<file path="config.mk">
export PLATFORM = ihp-sg13g2
export DESIGN_NAME = ar_arbiter
export DESIGN_NICKNAME = d
export VERILOG_FILES = /design/src/rtl/ar_arb_pkg.sv /design/src/rtl/ar_arbiter_tag_pool.sv /design/src/rtl/ar_arbiter.sv
export SDC_FILE = /design/constraint.sdc
export NUM_CORES = 1
export LEC_CHECK = 0
export BUFFER_PORTS_ARGS = -buffer_cell sg13g2_buf_2
export CAP_MARGIN = 20
export CORE_AREA = 25 25 265 268
export DETAILED_ROUTE_END_ITERATION = 16
export DIE_AREA = 0 0 290 293
export HOLD_SLACK_MARGIN = 0.1
export PLACE_DENSITY = 0.66
export SYNTH_ARGS = -nofsm -noshare
export SYNTH_HDL_FRONTEND = slang
export SYNTH_HIERARCHICAL = 1
export SYNTH_SLANG_ARGS = --single-unit
</file>
<file path="constraint.sdc">
create_clock -name clk -period 3 [get_ports clk]
set_input_delay 0.45 -clock clk [delete_from_list [all_inputs] [get_ports clk]]
set_output_delay 0.45 -clock clk [all_outputs]
set_load 0.005 [all_outputs]
</file>
<file path="src/rtl/ar_arb_pkg.sv">
// Shared types and helpers for the AR arbiter: burst encodings, the AR
// payload record and the QoS / round-robin winner selection.
package ar_arb_pkg;

  localparam logic [1:0] BURST_FIXED = 2'b00;
  localparam logic [1:0] BURST_INCR  = 2'b01;
  localparam logic [1:0] BURST_WRAP  = 2'b10;

  // Payload field widths; the arbiter's ID/ADDR/LEN parameters must match.
  localparam int AR_ID_W   = 4;
  localparam int AR_ADDR_W = 32;
  localparam int AR_LEN_W  = 8;

  // Upper bound on requesters handled by the winner function.
  localparam int AR_MAX_MASTERS = 16;

  typedef struct packed {
    logic [AR_ID_W-1:0]   id;
    logic [AR_ADDR_W-1:0] addr;
    logic [AR_LEN_W-1:0]  len;
    logic [2:0]           size;
    logic [1:0]           burst;
    logic [3:0]           qos;
  } ar_payload_t;

  // Highest QoS wins; among equal QoS the first valid index met when
  // scanning rr_ptr, rr_ptr+1, ... (mod n) wins. Returns 0 if none valid.
  function automatic logic [3:0] ar_pick_winner(
    input logic [AR_MAX_MASTERS-1:0]   valid,
    input logic [AR_MAX_MASTERS*4-1:0] qos,
    input logic [3:0]                  rr_ptr,
    input logic [4:0]                  n
  );
    logic [3:0] win;
    logic [3:0] best;
    logic       found;
    logic [4:0] sum;
    logic [3:0] idx;
    win   = '0;
    best  = '0;
    found = 1'b0;
    for (int k = 0; k < AR_MAX_MASTERS; k++) begin
      if (5'(k) < n) begin
        sum = {1'b0, rr_ptr} + 5'(k);
        if (sum >= n) sum = sum - n;
        idx = sum[3:0];
        if (valid[idx] && (!found || (qos[{idx, 2'b00} +: 4] > best))) begin
          found = 1'b1;
          best  = qos[{idx, 2'b00} +: 4];
          win   = idx;
        end
      end
    end
    return win;
  endfunction

endpackage

</file>
<file path="src/rtl/ar_arbiter_tag_pool.sv">
// Tag pool: free bitmap, lowest-free-tag encoder, tag -> source master
// table, exhaustion flag and double-free error pulse.
module ar_arbiter_tag_pool
  import ar_arb_pkg::*;
#(
  parameter int NUM_MASTERS = 4,
  parameter int TAG_WIDTH   = 4,
  parameter int SRC_W       = $clog2(NUM_MASTERS)
) (
  input  logic                 clk,
  input  logic                 rst,
  input  logic                 alloc_i,
  input  logic [SRC_W-1:0]     alloc_src_i,
  input  logic                 free_valid_i,
  input  logic [TAG_WIDTH-1:0] free_tag_i,
  input  logic [TAG_WIDTH-1:0] lookup_tag_i,
  output logic [TAG_WIDTH-1:0] alloc_tag_o,
  output logic                 tags_empty_o,
  output logic [SRC_W-1:0]     lookup_src_o,
  output logic                 free_err_o
);

  localparam int NTAGS = 2 ** TAG_WIDTH;

  logic [NTAGS-1:0] free_q, free_d;
  logic [SRC_W-1:0] src_q [NTAGS];
  logic             free_err_q, free_err_d;

  // Lowest-numbered free tag from the start-of-cycle bitmap.
  always_comb begin
    alloc_tag_o = '0;
    for (int t = NTAGS - 1; t >= 0; t--) begin
      if (free_q[t]) alloc_tag_o = TAG_WIDTH'(t);
    end
  end

  // Next bitmap: clear the allocated tag, set a legitimately freed tag.
  // A freed tag is never the allocated one (that one was already free).
  always_comb begin
    free_d     = free_q;
    free_err_d = free_valid_i && free_q[free_tag_i];
    if (alloc_i) free_d[alloc_tag_o] = 1'b0;
    if (free_valid_i && !free_q[free_tag_i]) free_d[free_tag_i] = 1'b1;
  end

  // Bitmap and error pulse registers.
  always_ff @(posedge clk) begin
    if (rst) begin
      free_q     <= '1;
      free_err_q <= 1'b0;
    end else begin
      free_q     <= free_d;
      free_err_q <= free_err_d;
    end
  end

  // Source table: record the owning master of each newly allocated tag.
  always_ff @(posedge clk) begin
    if (rst) begin
      for (int t = 0; t < NTAGS; t++) src_q[t] <= '0;
    end else if (alloc_i) begin
      src_q[alloc_tag_o] <= alloc_src_i;
    end
  end

  assign tags_empty_o = ~|free_q;
  assign lookup_src_o = src_q[lookup_tag_i];
  assign free_err_o   = free_err_q;

endmodule

</file>
<file path="src/rtl/ar_arbiter.sv">
// AR channel arbiter: QoS-first, round-robin tie-break, one accept per
// cycle into a single registered output slot, with tag allocation.
//
// Handshake: an upstream request transfers when s_valid[i] & s_ready[i] at
// a clk edge (s_ready may depend on s_valid; s_valid may drop at any time
// before transfer). Downstream transfers when m_valid & m_ready at a clk
// edge; while m_valid & !m_ready the m_* outputs hold stable.
module ar_arbiter
  import ar_arb_pkg::*;
#(
  parameter int NUM_MASTERS = 4,
  parameter int ID_WIDTH    = 4,
  parameter int ADDR_WIDTH  = 32,
  parameter int LEN_WIDTH   = 8,
  parameter int TAG_WIDTH   = 4
) (
  input  logic                            clk,
  input  logic                            rst,
  input  logic [NUM_MASTERS-1:0]          s_valid,
  input  logic [NUM_MASTERS*ID_WIDTH-1:0] s_id,
  input  logic [NUM_MASTERS*ADDR_WIDTH-1:0] s_addr,
  input  logic [NUM_MASTERS*LEN_WIDTH-1:0] s_len,
  input  logic [NUM_MASTERS*3-1:0]        s_size,
  input  logic [NUM_MASTERS*2-1:0]        s_burst,
  input  logic [NUM_MASTERS*4-1:0]        s_qos,
  output logic [NUM_MASTERS-1:0]          s_ready,
  output logic                            m_valid,
  output logic [ID_WIDTH-1:0]             m_id,
  output logic [ADDR_WIDTH-1:0]           m_addr,
  output logic [LEN_WIDTH-1:0]            m_len,
  output logic [2:0]                      m_size,
  output logic [1:0]                      m_burst,
  output logic [3:0]                      m_qos,
  output logic [TAG_WIDTH-1:0]            m_tagid,
  input  logic                            m_ready,
  input  logic                            free_valid,
  input  logic [TAG_WIDTH-1:0]            free_tag,
  input  logic [TAG_WIDTH-1:0]            lookup_tag,
  output logic [$clog2(NUM_MASTERS)-1:0]  lookup_src,
  output logic                            tags_empty,
  output logic                            free_err
);

  localparam int SRC_W = $clog2(NUM_MASTERS);

  logic [SRC_W-1:0]     rr_ptr_q, rr_ptr_d;
  logic                 m_valid_q;
  ar_payload_t          pay_q, pay_sel;
  logic [TAG_WIDTH-1:0] tag_q;
  logic [TAG_WIDTH-1:0] alloc_tag;
  logic [SRC_W-1:0]     winner;
  logic                 can_load;
  logic                 accept;

  assign can_load = !m_valid_q || m_ready;
  assign winner   = SRC_W'(ar_pick_winner(16'(s_valid), 64'(s_qos),
                                          4'(rr_ptr_q), 5'(NUM_MASTERS)));
  assign accept   = !rst && can_load && !tags_empty && (|s_valid);

  // One-hot ready to the winner only when a grant is possible.
  always_comb begin
    s_ready = '0;
    if (accept) s_ready[winner] = 1'b1;
  end

  // Gather the winning master's AR fields.
  always_comb begin
    pay_sel = '0;
    for (int i = 0; i < NUM_MASTERS; i++) begin
      if (winner == SRC_W'(i)) begin
        pay_sel.id    = s_id[i*ID_WIDTH +: ID_WIDTH];
        pay_sel.addr  = s_addr[i*ADDR_WIDTH +: ADDR_WIDTH];
        pay_sel.len   = s_len[i*LEN_WIDTH +: LEN_WIDTH];
        pay_sel.size  = s_size[i*3 +: 3];
        pay_sel.burst = s_burst[i*2 +: 2];
        pay_sel.qos   = s_qos[i*4 +: 4];
      end
    end
  end

  // Round-robin pointer moves just past the accepted master.
  always_comb begin
    rr_ptr_d = rr_ptr_q;
    if (accept) begin
      rr_ptr_d = (winner == SRC_W'(NUM_MASTERS - 1)) ? '0 : winner + 1'b1;
    end
  end

  // Output slot: load on accept, empty on drain, hold while stalled.
  always_ff @(posedge clk) begin
    if (rst) begin
      m_valid_q <= 1'b0;
      pay_q     <= '0;
      tag_q     <= '0;
      rr_ptr_q  <= '0;
    end else begin
      rr_ptr_q <= rr_ptr_d;
      if (can_load) begin
        m_valid_q <= accept;
        if (accept) begin
          pay_q <= pay_sel;
          tag_q <= alloc_tag;
        end
      end
    end
  end

  ar_arbiter_tag_pool #(
    .NUM_MASTERS (NUM_MASTERS),
    .TAG_WIDTH   (TAG_WIDTH),
    .SRC_W       (SRC_W)
  ) u_tag_pool (
    .clk          (clk),
    .rst          (rst),
    .alloc_i      (accept),
    .alloc_src_i  (winner),
    .free_valid_i (free_valid),
    .free_tag_i   (free_tag),
    .lookup_tag_i (lookup_tag),
    .alloc_tag_o  (alloc_tag),
    .tags_empty_o (tags_empty),
    .lookup_src_o (lookup_src),
    .free_err_o   (free_err)
  );

  assign m_valid = m_valid_q;
  assign m_id    = pay_q.id;
  assign m_addr  = pay_q.addr;
  assign m_len   = pay_q.len;
  assign m_size  = pay_q.size;
  assign m_burst = pay_q.burst;
  assign m_qos   = pay_q.qos;
  assign m_tagid = tag_q;

endmodule

</file>
<file path="ihp-sg13g2_excerpts/config.mk">
# From ihp-sg13g2/config.mk (excerpt)
# A value set with ?= is a default, which the design's own settings replace.
export DONT_USE_CELLS += \
sg13g2_lgcp_1 \
sg13g2_sighold \
sg13g2_slgcp_1 \
sg13g2_dfrbp_2
export CORE_MARGIN ?= 17.5
export PLACE_DENSITY ?= 0.65
export MIN_ROUTING_LAYER    ?= Metal2
export MAX_ROUTING_LAYER    ?= Metal5
</file>
<file path="ihp-sg13g2_excerpts/tech.lef">
# From ihp-sg13g2/lef/sg13g2_tech.lef (excerpt)
LAYER Metal1
  TYPE ROUTING ;
  DIRECTION HORIZONTAL ;
  PITCH 0.42 ;
  WIDTH 0.16 ;
END Metal1
LAYER Metal2
  TYPE ROUTING ;
  DIRECTION VERTICAL ;
  PITCH 0.48 ;
  WIDTH 0.20 ;
END Metal2
LAYER Metal3
  TYPE ROUTING ;
  DIRECTION HORIZONTAL ;
  PITCH 0.42 ;
  WIDTH 0.20 ;
END Metal3
LAYER Metal4
  TYPE ROUTING ;
  DIRECTION VERTICAL ;
  PITCH 0.48 ;
  WIDTH 0.20 ;
END Metal4
LAYER Metal5
  TYPE ROUTING ;
  DIRECTION HORIZONTAL ;
  PITCH 0.42 ;
  WIDTH 0.20 ;
END Metal5
# From ihp-sg13g2/lef/sg13g2_stdcell.lef (excerpt)
SITE CoreSite
  CLASS CORE ;
  SIZE 0.48 BY 3.78 ;
END CoreSite
</file>
<file path="ihp-sg13g2_excerpts/setRC.tcl">
# From ihp-sg13g2/setRC.tcl (excerpt)
# kohm/um and pF/um, for estimates until the routed wires are extracted.
set_layer_rc -layer Metal2 -resistance 2.53519E-03 -capacitance 1.69121E-04
set_layer_rc -layer Metal3 -resistance 1.54329E-03 -capacitance 1.82832E-04
set_layer_rc -layer Metal4 -resistance 6.31424E-04 -capacitance 1.66454E-04
set_layer_rc -layer Metal5 -resistance 6.84051E-04 -capacitance 8.57431E-05
set_wire_rc -signal -resistance 2.07259E-03 -capacitance 1.73072E-04
set_wire_rc -clock -resistance 2.48603E-03 -capacitance 1.44812E-04
</file>
<file path="ihp-sg13g2_excerpts/cells.lib">
/* Parts of the Liberty data used for synthesis and timing (excerpt, values as in the source). It
   holds, for a selection of cell families, the type with the most instances after synthesis (run
   1). It also covers part of the worst setup path after synthesis (run 1). Some of that path's arcs
   have their delay table, with only the index points near the path's slews and loads. Where several
   tables fit an arc's edges, the slowest sets its delay; tables that set no delay on this path are
   left out. The other tables are samples, cut to their first index points. Everything else is left
   out. */
/* ihp-sg13g2/lib/sg13g2_stdcell_typ_1p20V_25C.lib */
library (sg13g2_stdcell_typ_1p20V_25C) {
  delay_model : table_lookup;
  capacitive_load_unit (1,pf);
  leakage_power_unit : "1pW";
  time_unit : "1ns";
  voltage_unit : "1V";
  nom_temperature : 25;
  nom_voltage : 1.2;
  operating_conditions (sg13g2_stdcell_typ_1p20V_25C) {
    process : 1;
    temperature : 25;
    voltage : 1.2;
  }
  power_lut_template (POWER_7x7ds1) {
    variable_1 : input_transition_time;
    variable_2 : total_output_net_capacitance;
  }
  lu_table_template (TIMING_DELAY_7x7ds1) {
    variable_1 : input_net_transition;
    variable_2 : total_output_net_capacitance;
  }
  cell (sg13g2_a21o_1) {
    area : 12.7008;
    cell_leakage_power : 158.296;
    pin (X) {
      direction : "output";
      function : "((A1*A2)+B1)";
      internal_power () {
        related_pin : "B1";
        rise_power (POWER_7x7ds1) {
          index_1 ("0.0186, 0.0966, 0.174");
          index_2 ("0.001, 0.0234");
          values ( \
            "0.0061412, 0.0065501", \
            "0.00579136, 0.00613839", \
            "0.00579832, 0.00602943" \
          );
        }
      }
    }
    pin (A1) {
      direction : "input";
      capacitance : 0.00271758;
    }
    pin (A2) {
      direction : "input";
      capacitance : 0.00280734;
    }
    pin (B1) {
      direction : "input";
      capacitance : 0.00263163;
    }
  }
  cell (sg13g2_a221oi_1) {
    area : 14.5152;
    pin (Y) {
      direction : "output";
      function : "!((A1*A2)+(B1*B2)+C1)";
      timing () {
        related_pin : "B1";
        timing_sense : negative_unate;
        timing_type : combinational;
        when : "(A1 * !A2 * B2 * !C1)";
        cell_fall (TIMING_DELAY_7x7ds1) {
          index_1 ("0.0186, 0.0966, 0.174");
          index_2 ("0.001, 0.0234");
          values ( \
            "0.0456987, 0.140543", \
            "0.0772352, 0.182867", \
            "0.0973099, 0.22022" \
          );
        }
      }
    }
    pin (A1) {
      direction : "input";
      capacitance : 0.00296655;
    }
    pin (A2) {
      direction : "input";
      capacitance : 0.00300247;
    }
    pin (B1) {
      direction : "input";
      capacitance : 0.00292453;
    }
    pin (B2) {
      direction : "input";
      capacitance : 0.00302059;
    }
    pin (C1) {
      direction : "input";
      capacitance : 0.0028559;
    }
  }
  cell (sg13g2_buf_1) {
    area : 7.2576;
    cell_leakage_power : 110.317;
    pin (X) {
      direction : "output";
      function : "A";
    }
    pin (A) {
      direction : "input";
      capacitance : 0.00226339;
    }
  }
  cell (sg13g2_mux4_1) {
    area : 38.1024;
    pin (X) {
      direction : "output";
      function : "(A0*(!S0*!S1))+(A1*(S0*!S1))+(A2*(!S0*S1))+(A3*(S0*S1))";
      timing () {
        related_pin : "A2";
        timing_sense : positive_unate;
        timing_type : combinational;
        cell_rise (TIMING_DELAY_7x7ds1) {
          index_1 ("0.0186, 0.0966, 0.174");
          index_2 ("0.001, 0.0234");
          values ( \
            "0.14247, 0.223085", \
            "0.176387, 0.257096", \
            "0.204682, 0.286403" \
          );
        }
      }
    }
    pin (A0) {
      direction : "input";
      capacitance : 0.0027824;
    }
    pin (A1) {
      direction : "input";
      capacitance : 0.00275974;
    }
    pin (A2) {
      direction : "input";
      capacitance : 0.00278105;
    }
    pin (A3) {
      direction : "input";
      capacitance : 0.00284281;
    }
    pin (S0) {
      direction : "input";
      capacitance : 0.00824878;
    }
    pin (S1) {
      direction : "input";
      capacitance : 0.00501805;
    }
  }
  cell (sg13g2_nand2_2) {
    area : 10.8864;
    pin (Y) {
      direction : "output";
      function : "!(A*B)";
      timing () {
        related_pin : "B";
        timing_sense : negative_unate;
        timing_type : combinational;
        cell_fall (TIMING_DELAY_7x7ds1) {
          index_1 ("0.0186, 0.0966");
          index_2 ("0.001, 0.0468, 0.078");
          values ( \
            "0.0335398, 0.133185, 0.199677", \
            "0.0573555, 0.170153, 0.237361" \
          );
        }
      }
    }
    pin (A) {
      direction : "input";
      capacitance : 0.00559162;
    }
    pin (B) {
      direction : "input";
      capacitance : 0.00571313;
    }
  }
  cell (sg13g2_nand4_1) {
    area : 10.8864;
    cell_leakage_power : 91.5718;
    pin (Y) {
      direction : "output";
      function : "!(A*B*C*D)";
      internal_power () {
        related_pin : "D";
        rise_power (POWER_7x7ds1) {
          index_1 ("0.0186, 0.0966, 0.174");
          index_2 ("0.001, 0.0234");
          values ( \
            "0.00263713, 0.00259477", \
            "0.00240867, 0.00250077", \
            "0.00243424, 0.00243788" \
          );
        }
      }
    }
    pin (A) {
      direction : "input";
      capacitance : 0.00287103;
    }
    pin (B) {
      direction : "input";
      capacitance : 0.00301034;
    }
    pin (C) {
      direction : "input";
      capacitance : 0.00302907;
    }
    pin (D) {
      direction : "input";
      capacitance : 0.00299934;
    }
  }
  cell (sg13g2_nor2b_1) {
    area : 9.072;
    pin (Y) {
      direction : "output";
      function : "!(A+!B_N)";
      timing () {
        related_pin : "B_N";
        timing_sense : positive_unate;
        timing_type : combinational;
        cell_rise (TIMING_DELAY_7x7ds1) {
          index_1 ("0.0186, 0.0966, 0.174");
          index_2 ("0.001, 0.0234");
          values ( \
            "0.0718906, 0.203199", \
            "0.105429, 0.236985", \
            "0.126989, 0.258726" \
          );
        }
      }
    }
    pin (A) {
      direction : "input";
      capacitance : 0.00292348;
    }
    pin (B_N) {
      direction : "input";
      capacitance : 0.00226593;
    }
  }
  cell (sg13g2_o21ai_1) {
    area : 9.072;
    cell_leakage_power : 126.64;
    pin (Y) {
      direction : "output";
      function : "!((A1+A2)*B1)";
      timing () {
        related_pin : "A2";
        timing_sense : negative_unate;
        timing_type : combinational;
        cell_rise (TIMING_DELAY_7x7ds1) {
          index_1 ("0.0186, 0.0966");
          index_2 ("0.001, 0.0234, 0.039");
          values ( \
            "0.0584838, 0.216364, 0.323736", \
            "0.0878974, 0.251992, 0.359716" \
          );
        }
      }
    }
    pin (A1) {
      direction : "input";
      capacitance : 0.00337155;
    }
    pin (A2) {
      direction : "input";
      capacitance : 0.0033406;
    }
    pin (B1) {
      direction : "input";
      capacitance : 0.00320963;
    }
  }
  cell (sg13g2_or3_1) {
    area : 12.7008;
    pin (X) {
      direction : "output";
      function : "(A+B+C)";
      timing () {
        related_pin : "C";
        timing_sense : positive_unate;
        timing_type : combinational;
        cell_fall (TIMING_DELAY_7x7ds1) {
          index_1 ("0.0966, 0.174, 0.3294");
          index_2 ("0.001, 0.0234");
          values ( \
            "0.141305, 0.216676", \
            "0.164365, 0.241043", \
            "0.199386, 0.278259" \
          );
        }
      }
    }
    pin (A) {
      direction : "input";
      capacitance : 0.00259423;
    }
    pin (B) {
      direction : "input";
      capacitance : 0.00252763;
    }
    pin (C) {
      direction : "input";
      capacitance : 0.00240308;
    }
  }
}
</file>
# Word level (Yosys, flattened, before mapping)

Memory sizes are Yosys's and may differ from the RTL's.
Index checks and enable logic that the tools add are counted.

Register bits: 77
Latch bits: 0
Bits in writable memories: 32
Memory bits (read-only): 0
Input bits: 228
Output and inout port bits: 66
Logic and storage cells: 136
Memories kept: 1

Memories:

| name             | depth | bits a word | rd ports | clocked after Yosys merged registers in | wr ports | RTL line                  | source |
|---|---|---|---|---|---|---|---|
| u_tag_pool.src_q | 16    | 2           | 1        | 0                                       | 16       | ar_arbiter_tag_pool.sv:26 | `logic [SRC_W-1:0] src_q [NTAGS];` |

Add/subtract/negate cells: 8
$mul: 0
Div/mod/pow operators: 0
Magnitude comparators: 17
Equality and inequality tests: 3
Shifts and indexed selects: 4
Mux-type cells: 62
Bitwise operators: 3
Reduce and logical (&&, ||, !) cells: 27

Operators by type and width:

| cell                                                        | number |
|---|---|
| indexed part select 64 x 7 -> 4 bit                         | 4 |
| two-way mux 53 bit                                          | 4 |
| two-way mux 4 bit                                           | 25 |
| two-way mux 16 bit                                          | 2 |
| less-than comparator 4 x 5 -> 1 bit (second input constant) | 6 |
| binary-select mux 1 bit (select 4 bit)                      | 5 |
| two-way mux 1 bit                                           | 17 |
| AND 16 bit                                                  | 1 |
| NOT 16 bit                                                  | 1 |
| bitwise OR 16 bit                                           | 1 |
| OR reduction 16 bit                                         | 1 |
| greater-than comparator 4 bit                               | 3 |
| two-way mux 2 bit                                           | 6 |
| subtractor 3 x 3 -> 4 bit (second input constant)           | 3 |
| logical AND 1 bit                                           | 11 |
| >= comparator 3 bit (second input constant)                 | 3 |
| demux 1 bit (select 4 bit)                                  | 2 |
| >= comparator 4 x 1 -> 1 bit (second input constant)        | 2 |
| logical NOT 1 bit                                           | 7 |
| adder 2 x 2 -> 3 bit (second input constant)                | 2 |
| == test 2 bit (second input constant)                       | 2 |
| logical OR 1 bit                                            | 4 |
| OR reduction 4 bit                                          | 1 |
| subtractor 2 x 3 -> 4 bit (second input constant)           | 1 |
| 10 further kinds                                            | 10 |

# Logic depth before layout (Yosys ltp)

Gate-level depths: netlist (run 1).

Depth after elaboration: 25
Depth in mapped cells: 22
Mapped depth without buffers: 15

# Cells and area by module

The synthesis (run 1) kept the hierarchy.

By module, submodules not included:

| module              | times used | cells an instance | area an instance (um^2) | seq. area each (um^2) |
|---|---|---|---|---|
| ar_arbiter          | 1          | 1248              | 15213.6                 | 2939.3 |
| ar_arbiter_tag_pool | 1          | 265               | 5207.3                  | 2400.5 |

# Least setup slack after synthesis (run 1)

Ideal clock, no wire load.

Kind: input-to-reg
From: input s_qos[8]
To: memory u_tag_pool/src_q[1][0] (netlist name)
Setup time: 0.118 ns
Data arrival time: 2.974 ns
Required time: 2.882 ns
Setup slack: -0.092 ns
Stages: 21
Buffers on the path: 6
Path through: buf_4 mux4_1 nand3b_1 nand3_1 or3_1 buf_4 a221oi_1 or3_2 nand2_2 a221oi_1 a221oi_1 o21ai_1 buf_4 a21oi_1 mux2_1 buf_4 buf_4 inv_1 nor2b_1 buf_1 mux2_1

RTL lines:

| item        | RTL line                  | source |
|---|---|---|
| from (decl) | ar_arbiter.sv:25          | `input logic [NUM_MASTERS*4-1:0] s_qos,` |
| to (decl)   | ar_arbiter_tag_pool.sv:26 |  |

# Worst setup path after layout (run 1)

From: register rr_ptr_q[0]
To: output s_ready[0]

Cells in the longest elaborated chain, start to end: 22
Elaborated cells between the ends (all ways): 55
Classes of those cells: add/sub (7); order compare (9); shift (4); mux (25); reduce/logical (10)

Ends and longest elaborated chain:

| item                                                                                                             | RTL line         | source |
|---|---|---|
| from (decl)                                                                                                      | ar_arbiter.sv:46 | `logic [SRC_W-1:0] rr_ptr_q, rr_ptr_d;` |
| from (signal assigned)                                                                                           | ar_arbiter.sv:97 | `rr_ptr_q <= rr_ptr_d;` |
| parallel branches: the longest is 16 deep, another holds subtractor 3 x 3 -> 4 bit                               | n/a              |  |
| two-way mux 2 bit (*)                                                                                            | ar_arb_pkg.sv:47 | `if (valid[idx] && (!found \|\| (qos[{idx, 2'b00} +: 4] > best))) begin` |
| less-than comparator 2 x 3 -> 1 bit (implied by the code) / >= comparator 2 x 1 -> 1 bit (equally long branches) | ar_arbiter.sv:63 | `if (accept) s_ready[winner] = 1'b1;` |
| logical AND 1 bit (implied by the code)                                                                          | ar_arbiter.sv:63 |  |
| two-way mux 1 bit (implied by the code)                                                                          | ar_arbiter.sv:63 |  |
| demux 1 bit (select 2 bit) (*)                                                                                   | ar_arbiter.sv:63 |  |
| two-way mux 4 bit (*)                                                                                            | ar_arbiter.sv:63 |  |
| to (decl)                                                                                                        | ar_arbiter.sv:26 | `output logic [NUM_MASTERS-1:0] s_ready,` |

Every way passes the cells marked *. The select of a mux whose other input is x is not followed.

# Cells and area after synthesis (run 1), for the excerpt's cell types

Cells by type:

| cell type        | number | total area (um^2) |
|---|---|---|
| nand4_1          | 265    | 2884.9 |
| a21o_1           | 135    | 1714.6 |
| o21ai_1          | 135    | 1224.7 |
| buf_1            | 110    | 798.3 |
| nor2b_1          | 49     | 444.5 |
| mux4_1           | 33     | 1257.4 |
| a221oi_1         | 11     | 159.7 |
| nand2_2          | 4      | 43.5 |
| or3_1            | 3      | 38.1 |
| other types (29) | 768    | 11855.1 |
| total            | 1513   | 20420.8 |

# Slew, load and delay along the worst setup path after synthesis (run 1)

Ideal clock, no wire load.

Kind: input-to-reg
Arrival at the input port: 0.4500 ns

Arc by arc:

| cell type | pins   | transitions | slew at the input (ns) | fanout | load capacitance (pF) | arc delay (ns) |
|---|---|---|---|---|---|---|
| buf_4     | A->X   | rise->rise  | 0.0000                 | 9      | 0.0263                | 0.0815 |
| mux4_1    | A2->X  | rise->rise  | 0.0425                 | 5      | 0.0133                | 0.1973 |
| nand3b_1  | A_N->Y | rise->rise  | 0.0746                 | 1      | 0.0031                | 0.0851 |
| nand3_1   | B->Y   | rise->fall  | 0.0405                 | 3      | 0.0109                | 0.1212 |
| or3_1     | C->X   | fall->fall  | 0.1139                 | 1      | 0.0036                | 0.1551 |
| buf_4     | A->X   | fall->fall  | 0.0370                 | 7      | 0.0198                | 0.0843 |
| a221oi_1  | A1->Y  | fall->rise  | 0.0306                 | 2      | 0.0083                | 0.1767 |
| or3_2     | B->X   | rise->rise  | 0.1728                 | 3      | 0.0122                | 0.1618 |
| nand2_2   | B->Y   | rise->fall  | 0.0445                 | 5      | 0.0152                | 0.0736 |
| a221oi_1  | B2->Y  | fall->rise  | 0.0679                 | 1      | 0.0029                | 0.1428 |
| a221oi_1  | B1->Y  | rise->fall  | 0.1083                 | 2      | 0.0059                | 0.1038 |
| o21ai_1   | A2->Y  | fall->rise  | 0.0853                 | 1      | 0.0039                | 0.1045 |
| buf_4     | A->X   | rise->rise  | 0.0837                 | 8      | 0.0429                | 0.1403 |
| a21oi_1   | A2->Y  | rise->fall  | 0.0607                 | 2      | 0.0056                | 0.0796 |
| mux2_1    | A0->X  | fall->fall  | 0.0651                 | 1      | 0.0036                | 0.1245 |
| buf_4     | A->X   | fall->fall  | 0.0376                 | 6      | 0.0223                | 0.0864 |
| buf_4     | A->X   | fall->fall  | 0.0324                 | 10     | 0.0282                | 0.0880 |
| inv_1     | A->Y   | fall->rise  | 0.0366                 | 1      | 0.0023                | 0.0290 |
| nor2b_1   | B_N->Y | rise->rise  | 0.0215                 | 7      | 0.0192                | 0.1800 |
| buf_1     | A->X   | rise->rise  | 0.1764                 | 10     | 0.0285                | 0.1856 |
| mux2_1    | A0->X  | rise->rise  | 0.1253                 | 1      | 0.0014                | 0.1228 |

Data arrival time: 2.9740 ns
Required time: 2.8819 ns
Setup slack: -0.0921 ns

==> results of run 1 <==
cell usage in the layout, fill, tap and decap left out, types with 5 or more instances in the layout:
cell type	n
buf_2	340
buf_1	276
nand4_1	265
nand3_1	233
nand2_1	141
o21ai_1	135
a21o_1	134
tiehi	109
dfrbpq_1	107
buf_8	55
buf_16	45
nor2b_1	44
mux2_1	41
mux4_1	33
inv_1	31
a21oi_1	24
nor2_1	21
buf_4	18
nand2b_1	15
and2_1	13
nor3_1	12
a221oi_1	11
nor4_2	7
a22oi_1	6
or2_1	6
nand3b_1	5
nor2b_2	5
nand2_2	5
timing repair:
action / 4_1_cts / 5_1_grt
setup buffers: 16 / 28
pin swaps: 21 / 163
hold buffers: 0 / 0
gates resized for setup: 14 / 138
setup endpoints to repair: 54 / 81
stage by stage:
step | setup TNS, ns | utilization, %
after floorplan | -0.175 | -
after global placement | -8.08 | 44.7
after detailed placement | -10.25 | 44.7
after CTS | -0.865 | 46.3
after global routing | -15.24 | 49.1
final | -3.06 | 49.1
final timing paths:
check | depth (start not counted) | end | start
worst max-delay path | 19 | s_ready[0] | rr_ptr_q[0]$_SDFFE_PP0P_
worst min-delay path | 2 | m_tagid[0]$_SDFFE_PP0P_ | m_tagid[0]$_SDFFE_PP0P_
worst max register to register | 24 | m_addr[18]$_SDFFE_PP0P_ | rr_ptr_q[0]$_SDFFE_PP0P_
worst min register to register | 2 | m_tagid[0]$_SDFFE_PP0P_ | m_tagid[0]$_SDFFE_PP0P_
cell type report:
| type | count | area [um^2] | area share, % |
|---|---|---|---|
| clock buffers | 17 | 749 | 2.67 |
| flip-flops and latches | 109 | 5340 | 19.1 |
| inverters | 31 | 174 | 0.622 |
| clock inverters | 3 | 16.3 | 0.0583 |
| multi-input cells | 1179 | 13000 | 46.4 |
| repair buffers | 717 | 7940 | 28.3 |
| tie cells | 109 | 791 | 2.82 |
worst max-delay path, stage by stage (launching register included):
cell and delay [ns]:
dfrbpq_2 0.21, buf_8 0.10, mux4_1 0.25, buf_2 0.10, nor2b_2 0.09, a21o_1 0.13, a21o_2 0.17, buf_1 0.08
o21ai_1 0.09, a221oi_1 0.08, or3_1 0.18, a221oi_1 0.15, a221oi_1 0.12, o21ai_1 0.15, buf_4 0.14, a21o_1 0.11
mux2_1 0.12, buf_8 0.10, and2_1 0.08, buf_2 0.09
metal layers:
| layer | vias up | track usage [%] |
|---|---|---|
| Metal4 | 10 | 0.126 |
| Metal2 | 6660 | 24.1 |
| Metal5 | - | 0 |
| Metal1 | 6990 | - |
| Metal3 | 675 | 17.0 |
sequential cells by signal (all words and copies together) (netlist names):
name	flops
m_addr	32
m_burst	2
m_id	4
m_len	8
m_qos	4
m_size	3
m_tagid	4
m_valid	1
rr_ptr_q	2
u_tag_pool/free_err_o	1
u_tag_pool/free_q	16
u_tag_pool/src_q	32
logic make-up after synthesis:
family	count (synthesis)	synth area share (%)
compound gates	316	16.9
xor+xnor	1	0.0711
buf+inv	223	10.3
flops	109	26.1
mux	74	9.80
other cells	2	0.0711
simple gates	788	36.8
==> impl_metrics.py, run 1 <==
metrics = {
    "sta": {
        "setup_viol": 55,
        "hold_violations": 0,
        "rsz0062_at_grt": "yes",
        "fmax_mhz": 305,
        "finClkSkew_ns": 0.0119,
        "fin_ws_ns": -0.284,
        "fin_crit_ns": 3.28,
        "slew_headroom_pct": 75.1,
        "whs_ns": 0.297,
        "drv_slew": 0,
        "drv_fanout": 1,
        "finalCritPeriodShare_pct": 109,
        "tightest_slew_ns": 0.625,
    },
    "critical_path": {
        "crit_type": "flip-flop to output pin",
        "crit_arrival_ns": 2.83,
        "cp.required_ns": 2.55,
        "worstPathMaxFanout": 6,
        "startpoint_type": "flip-flop",
        "reg2reg_slack_ns": -0.12,
        "end_kind": "output pin",
    },
    "final_layout": {
        "design_area_um2": 28000,
        "finalNonFillerCells": 2165,
        "area_growth_pct": 37.2,
        "drive_gt1_share_pct": 22.8,
        "nFillCells": 3439,
        "layout.nets": 2392,
        "diodes": 0,
    },
    "min_path": {
        "hp-class": "flip-flop to flip-flop",
    },
    "route": {
        "drc_errors": 0,
        "drtIter0Drc": 1272,
        "detail_route.wl_per_cell_um": 31.6,
        "wl_metal4_um": 3650,
        "wl_metal3_um": 32000,
        "firstDrtPassIters": 5,
        "top_layer": "Metal5",
        "drt_wl_total_um": 68300,
        "vias_per_cell": 6.62,
        "num_vias": 14300,
        "ant_nets": 0,
        "routedLengthmetal2_um": 32600,
    },
    "global_routing": {
        "grt_max_degree": 17,
        "grt_pass1_wl_um": 101000,
        "grt_usage_pct": 10.1,
        "antenna_found_initial": 0,
        "grt_pass1_vias": 13900,
        "overflow": 0,
    },
    "yosys": {
        "synth-seq-cells": 109,
        "yosysWarnings": 4,
        "yosysTopAreaCellShare_pct": 26.1,
        "syn_avg_cell_area_um2": 13.5,
        "ys_types": 38,
        "ys.flop_type": "dfrbpq_1",
        "yosysSeqAreaShare_pct": 26.1,
        "syn_area_um2": 20400,
        "yosysTopAreaCell": "dfrbpq_1",
        "postSynthCellCount": 1513,
        "synth_area_leaders": "dfrbpq_1 26%, nand4_1 14%, nand3_1 10%, a21o_1 8.4%, mux4_1 6.2%",
        "synth_most_common_cell": "nand4_1",
        "synth_common_cells": "265 x nand4_1, 233 x nand3_1, 142 x nand2_1, 135 x a21o_1, 135 x o21ai_1",
    },
    "clocking": {
        "cts_tree": "done",
        "clk_latency_ns": 0.31,
        "cts-root-buf": "buf_8",
        "htreeDepth": 4,
        "clock-sinks": 109,
        "numCtsBuffers": 17,
        "clk_pin_slew_ns": 0.04,
        "cts_max_path_buffers": 2,
    },
    "placed_design": {
        "portBuffers": 293,
        "dp_hpwl_um": 55400,
        "pre_cts_ws_ns": -0.230,
        "gp_congestion": 0.612,
        "place_inst": 2103,
        "place_area_um2": 25500,
    },
    "die": {
        "die_h_um": 293,
        "initial_core_util_pct": 35.8,
        "taps": 0,
        "core_area_um2": 57000,
        "die_width_um": 290,
        "num_rows": 63,
        "die_area_um2": 85000,
        "pin_count": 294,
    },
    "run_status": {
        "status": "finished, violations left",
        "violations": "max-fanout violations, negative setup slack",
    },
    "run": {
        "cap_violations": 0,
    },
}
Power of run 1 is not shown: default switching activity piles up to over one toggle a cycle in this logic, so the estimate is an artifact.
==> run 2, diff against run 1 <==
--- a/config.mk
+++ b/config.mk
@@ -5,13 +5,14 @@
 export SDC_FILE = /design/constraint.sdc
 export NUM_CORES = 1
 export LEC_CHECK = 0
+export ABC_AREA = 1
 export BUFFER_PORTS_ARGS = -buffer_cell sg13g2_buf_2
 export CAP_MARGIN = 20
-export CORE_AREA = 25 25 265 268
+export CORE_AREA = 25 25 255 258
 export DETAILED_ROUTE_END_ITERATION = 16
-export DIE_AREA = 0 0 290 293
+export DIE_AREA = 0 0 280 283
 export HOLD_SLACK_MARGIN = 0.1
-export PLACE_DENSITY = 0.66
+export PLACE_DENSITY = 0.6
 export SYNTH_ARGS = -nofsm -noshare
 export SYNTH_HDL_FRONTEND = slang
 export SYNTH_HIERARCHICAL = 1
==> impl_metrics.py, run 2 <==
metrics = {
    "route": {
        "wl_metal3_um": 26200,
        "drtIter0Drc": 476,
        "drc_errors": 0,
        "vias_per_cell": 5.42,
        "ant_nets": 0,
        "wl_metal4_um": 1250,
        "drt_wl_total_um": 53400,
        "firstDrtPassIters": 4,
        "detail_route.wl_per_cell_um": 28.0,
        "routedLengthmetal2_um": 25900,
        "num_vias": 10300,
    },
    "sta": {
        "fin_ws_ns": -0.357,
        "fin_crit_ns": 3.36,
        "setup_viol": 57,
        "finalCritPeriodShare_pct": 112,
        "hold_violations": 0,
        "tightest_slew_ns": 0.397,
        "drv_fanout": 1,
        "slew_headroom_pct": 84.2,
        "rsz0062_at_grt": "yes",
        "drv_slew": 0,
        "fmax_mhz": 298,
        "finClkSkew_ns": 0.0102,
    },
    "yosys": {
        "yosysSeqAreaShare_pct": 34.0,
        "yosysTopAreaCellShare_pct": 34.0,
        "ys_types": 33,
        "synth-seq-cells": 109,
        "synth_common_cells": "257 x nand3_1, 172 x nand2_1, 131 x inv_1, 117 x a21oi_1, 115 x nor2b_1",
        "postSynthCellCount": 1264,
        "syn_area_um2": 15700,
        "synth_area_leaders": "dfrbpq_1 34%, nand3_1 15%, nand2_1 8.0%, a21oi_1 6.8%, nor2b_1 6.6%",
        "ys.flop_type": "dfrbpq_1",
        "yosysWarnings": 4,
        "yosysTopAreaCell": "dfrbpq_1",
        "synth_most_common_cell": "nand3_1",
        "syn_avg_cell_area_um2": 12.4,
    },
    "clocking": {
        "numCtsBuffers": 17,
        "clk_pin_slew_ns": 0.03,
        "cts-root-buf": "buf_8",
        "clock-sinks": 109,
        "clk_latency_ns": 0.30,
        "cts_tree": "done",
        "cts_max_path_buffers": 2,
        "htreeDepth": 4,
        "cts_hold_buf": 0,
    },
    "run_status": {
        "violations": "max-fanout violations, negative setup slack",
        "status": "finished, violations left",
    },
    "critical_path": {
        "worstPathMaxFanout": 8,
        "startpoint": "rr_ptr_q[0]$_SDFFE_PP0P_",
        "cp.required_ns": 2.55,
        "startpoint_type": "flip-flop",
        "reg2reg_slack_ns": -0.26,
        "crit_slowest_cell": "dfrbpq_2",
        "crit_arrival_ns": 2.91,
        "rr_startpoint": "rr_ptr_q[0]$_SDFFE_PP0P_",
        "end_kind": "output pin",
        "r2r_end": "m_addr[17]$_SDFFE_PP0P_",
        "cpPeakStageDelay_ns": 0.21,
        "path_common_cell": "nand2_2",
        "reg2regPathDepth": 37,
        "worstSetupEndpoint": "s_ready[2]",
        "crit_type": "flip-flop to output pin",
    },
    "final_layout": {
        "diodes": 0,
        "layout.nets": 2130,
        "drive_gt1_share_pct": 29.8,
        "area_growth_pct": 47.6,
        "layout.cells.most_common": "buf_2",
        "final_cell_mix": "308 x buf_2, 257 x nand3_1, 194 x buf_1",
        "design_area_um2": 23200,
    },
    "global_routing": {
        "grt_pass1_vias": 10600,
        "grt_usage_pct": 8.61,
        "overflow": 0,
        "grt_max_degree": 17,
        "grt_pass1_wl_um": 77000,
        "antenna_found_initial": 0,
    },
    "run": {
        "cap_violations": 0,
    },
    "die": {
        "die_width_um": 280,
        "die_h_um": 283,
        "taps": 0,
        "initial_core_util_pct": 29.7,
        "num_rows": 61,
        "die_area_um2": 79200,
        "core_area_um2": 52900,
        "pin_count": 294,
    },
    "placed_design": {
        "pre_cts_ws_ns": -0.298,
        "portBuffers": 293,
        "dp_hpwl_um": 44100,
        "place_area_um2": 20300,
        "gp_congestion": 0.626,
    },
    "min_path": {
        "hp-class": "flip-flop to flip-flop",
    },
}
[run 2: changes by cell type after synthesis, moves of 34 or more]
cell and delta:
nand4_1 -255, nor2_1 +40, a21oi_1 +91, o21ai_1 -80, inv_1 +102, nor2b_1 +66, mux2_1 -38, nand2_2 +34
a21o_1 -132, buf_1 -82
[run 2: layout make-up]
cell class | count | area, um^2
repair buffers | 595 | 6870
clock buffers | 17 | 749
clock inverters | 3 | 16.3
tie cells | 109 | 791
inverters | 138 | 800
fillers | 3413 | 29700
multi-input cells | 932 | 8590
flip-flops and latches | 109 | 5340
[run 2: logic make-up (layout without fill, tap and decap cells)]
| kind of cell | after synthesis | in the layout | share of synthesized area, % |
|---|---|---|---|
| simple gates | 719 | 719 | 40.3 |
| buf+inv | 221 | 753 | 12.3 |
| compound gates | 209 | 209 | 12.9 |
| flops | 109 | 109 | 34.0 |
| mux | 3 | 3 | 0.347 |
| other cells | 2 | 109 | 0.0925 |
| xor+xnor | 1 | 1 | 0.0925 |
[run 2: worst min path at each step]
| stage | from | to | slack, ns | cells past startpoint |
|---|---|---|---|---|
| floorplan | u_tag_pool/src_q[1][0]$_SDFFCE_PN0P_ | u_tag_pool/src_q[1][0]$_SDFFCE_PN0P_ | 0.27 | 2 |
| global placement | m_tagid[3]$_SDFFE_PP0P_ | m_tagid[3]$_SDFFE_PP0P_ | 0.28 | 2 |
| detailed placement | m_tagid[3]$_SDFFE_PP0P_ | m_tagid[3]$_SDFFE_PP0P_ | 0.28 | 2 |
| CTS | m_tagid[3]$_SDFFE_PP0P_ | m_tagid[3]$_SDFFE_PP0P_ | 0.29 | 2 |
| global route | free_valid | u_tag_pool/free_err_o$_SDFF_PP0_ | 0.30 | 3 |
| finish | m_tagid[3]$_SDFFE_PP0P_ | m_tagid[3]$_SDFFE_PP0P_ | 0.29 | 2 |
[run 2: worst max-delay path, delay by kind of cell, from the launching register on]
| family | cells | cell delay, ns |
|---|---|---|
| AO/OA/AOI/OAI | 3 | 0.30 |
| XOR/XNOR | 1 | 0.11 |
| buffers and inverters | 8 | 0.65 |
| flip-flops | 1 | 0.21 |
| AND/OR/NAND/NOR | 19 | 1.32 |
[run 2: what timing repair did]
| action | 4_1_cts | 5_1_grt |
|---|---|---|
| gates resized for setup | 85 | 102 |
| setup buffers | 52 | 38 |
| pin swaps | 45 | 73 |
| setup endpoints to repair | 58 | 90 |
[run 2: layer usage]
metal	vias up	global-route usage, %	share of wire, %
Metal4	2	0.0268	2.3
Metal5	-	0	0.041
Metal3	248	15.6	49
Metal1	5394	-	-
Metal2	4679	19.0	48
[run 2: per-stage QoR]
step           utilization (%)  setup TNS [ns]  hold WS, ns  cells
6_report                  43.8          -10.39        0.287   1903
5_1_grt                   43.8          -25.14        0.302   1903
4_1_cts                   41.7           -4.40        0.290   1877
3_5_place_dp              38.5          -13.36        0.280   1808
3_3_place_gp              38.4           -4.36        0.279   1807
2_1_floorplan                -               0        0.270   1371
Power of run 2 is left out for the same reason.
==> run 3, diff against run 2 <==
--- a/config.mk
+++ b/config.mk
@@ -12,7 +12,8 @@
 export DETAILED_ROUTE_END_ITERATION = 16
 export DIE_AREA = 0 0 280 283
 export HOLD_SLACK_MARGIN = 0.1
-export PLACE_DENSITY = 0.6
+export PLACE_DENSITY = 0.55
+export SETUP_SLACK_MARGIN = 0.4
 export SYNTH_ARGS = -nofsm -noshare
 export SYNTH_HDL_FRONTEND = slang
 export SYNTH_HIERARCHICAL = 1
==> impl_metrics.py, run 3 (same netlist as run 2, synthesis figures left out) <==
metrics = {
    "run_status": {
        "status": "finished, violations left",
        "violations": "max-fanout violations, negative setup slack",
    },
    "clocking": {
        "cts_tree": "done",
        "clk_pin_slew_ns": 0.03,
        "cts_max_path_buffers": 2,
        "cts-root-buf": "buf_8",
        "htreeDepth": 4,
        "clock-sinks": 109,
        "clk_latency_ns": 0.30,
        "numCtsBuffers": 17,
    },
    "final_layout": {
        "layout.cells.most_common": "buf_2",
        "final_cell_mix": "331 x buf_2, 257 x nand3_1, 207 x buf_1",
        "area_growth_pct": 51.5,
        "drive_gt1_share_pct": 33.6,
        "diodes": 0,
        "final_core_util_pct": 44.9,
        "layout.nets": 2167,
    },
    "sta": {
        "fin_ws_ns": -0.526,
        "rsz0062_at_grt": "yes",
        "fmax_mhz": 284,
        "finalSetupTns_ns": -27.11,
        "tightest_slew_ns": 0.419,
        "fin_crit_ns": 3.53,
        "slew_headroom_pct": 83.3,
        "finClkSkew_ns": 0.00712,
        "finalCritPeriodShare_pct": 118,
        "setup_viol": 88,
        "hold_violations": 0,
        "drv_slew": 0,
        "whs_ns": 0.285,
        "drv_fanout": 1,
    },
    "critical_path": {
        "startpoint_type": "flip-flop",
        "cpPeakStageDelay_ns": 0.21,
        "path_common_cell": "nand2_2",
        "end_kind": "output pin",
        "crit_type": "flip-flop to output pin",
        "crit_slowest_cell": "dfrbpq_2",
        "reg2regPathDepth": 44,
        "worstPathMaxFanout": 8,
        "crit_arrival_ns": 3.08,
        "cp.required_ns": 2.55,
    },
    "min_path": {
        "hp-class": "flip-flop to flip-flop",
        "hold_depth": 2,
    },
    "die": {
        "pin_count": 294,
        "taps": 0,
        "die_area_um2": 79200,
        "num_rows": 61,
        "die_h_um": 283,
        "initial_core_util_pct": 29.7,
        "die_width_um": 280,
        "core_area_um2": 52900,
    },
    "global_routing": {
        "antenna_found_initial": 0,
        "grt_pass1_vias": 10700,
        "grt_pass1_wl_um": 75600,
        "grt_max_degree": 17,
        "overflow": 0,
        "grt_usage_pct": 8.48,
    },
    "placed_design": {
        "dp_hpwl_um": 43500,
        "portBuffers": 293,
        "gp_congestion": 0.627,
    },
    "route": {
        "wl_metal4_um": 1430,
        "detail_route.wl_per_cell_um": 27.5,
        "drc_errors": 0,
        "ant_nets": 0,
        "drt_wl_total_um": 53300,
        "wl_metal3_um": 26900,
        "routedLengthmetal2_um": 24900,
        "drtIter0Drc": 561,
        "firstDrtPassIters": 5,
        "vias_per_cell": 5.35,
        "num_vias": 10400,
    },
    "run": {
        "cap_violations": 0,
    },
}
==> run 3: changes by cell type in the layout (fill, tap and decap cells not counted), sizes merged <==
cell and change:
buf +37
==> run 3: layer usage <==
metal   track usage (%)  part of all wire, %  vias to the layer above
Metal5           0.0525                 0.17                        -
Metal4            0.139                  2.7                        2
Metal3             16.0                   51                      262
Metal2             17.8                   47                     4642
Metal1                -                    -                     5472
==> run 3: critical path: cells and delay by family (launching register included) <==
family                 cells  cell delay, ns
AO/OA/AOI/OAI              3            0.32
XOR/XNOR                   1            0.11
buffers and inverters      9            0.77
flip-flops                 1            0.21
AND/OR/NAND/NOR           19            1.36
==> run 3: path summary, 6_finish.rpt <==
| check | start | end | slack (ns) |
|---|---|---|---|
| hold reg to reg | m_tagid[2]$_SDFFE_PP0P_ | m_tagid[2]$_SDFFE_PP0P_ | 0.29 |
| setup reg to reg | rr_ptr_q[0]$_SDFFE_PP0P_ | rr_ptr_q[0]$_SDFFE_PP0P_ | -0.50 |
| setup / recovery | rr_ptr_q[0]$_SDFFE_PP0P_ | s_ready[2] | -0.53 |
| hold / removal | m_tagid[2]$_SDFFE_PP0P_ | m_tagid[2]$_SDFFE_PP0P_ | 0.29 |
==> run 3: cell type report <==
type	instances	area (um^2)
flip-flops and latches	109	5340
fillers	3388	29100
inverters	138	820
clock inverters	3	16.3
tie cells	109	791
multi-input cells	932	8820
clock buffers	17	749
repair buffers	632	7230
==> run 3: what timing repair did <==
item | 4_1_cts | 5_1_grt
endpoints found under the setup margin | 91 | 91
setup buffers | 80 | 28
gates resized for setup | 98 | 138
hold buffers | 0 | 0
pin swaps | 36 | 71
==> run 3: stage by stage <==
| step | area [um^2] | std cells | worst slack [ns] |
|---|---|---|---|
| floorplan | 16700 | 1371 | 0.0923 |
| global placement | 20400 | 1810 | -0.109 |
| detailed placement | 20400 | 1812 | -0.300 |
| CTS | 22400 | 1912 | -0.278 |
| global route | 23800 | 1940 | -0.720 |
| finish | 23800 | 1940 | -0.526 |
Power of run 3 is left out for the same reason.
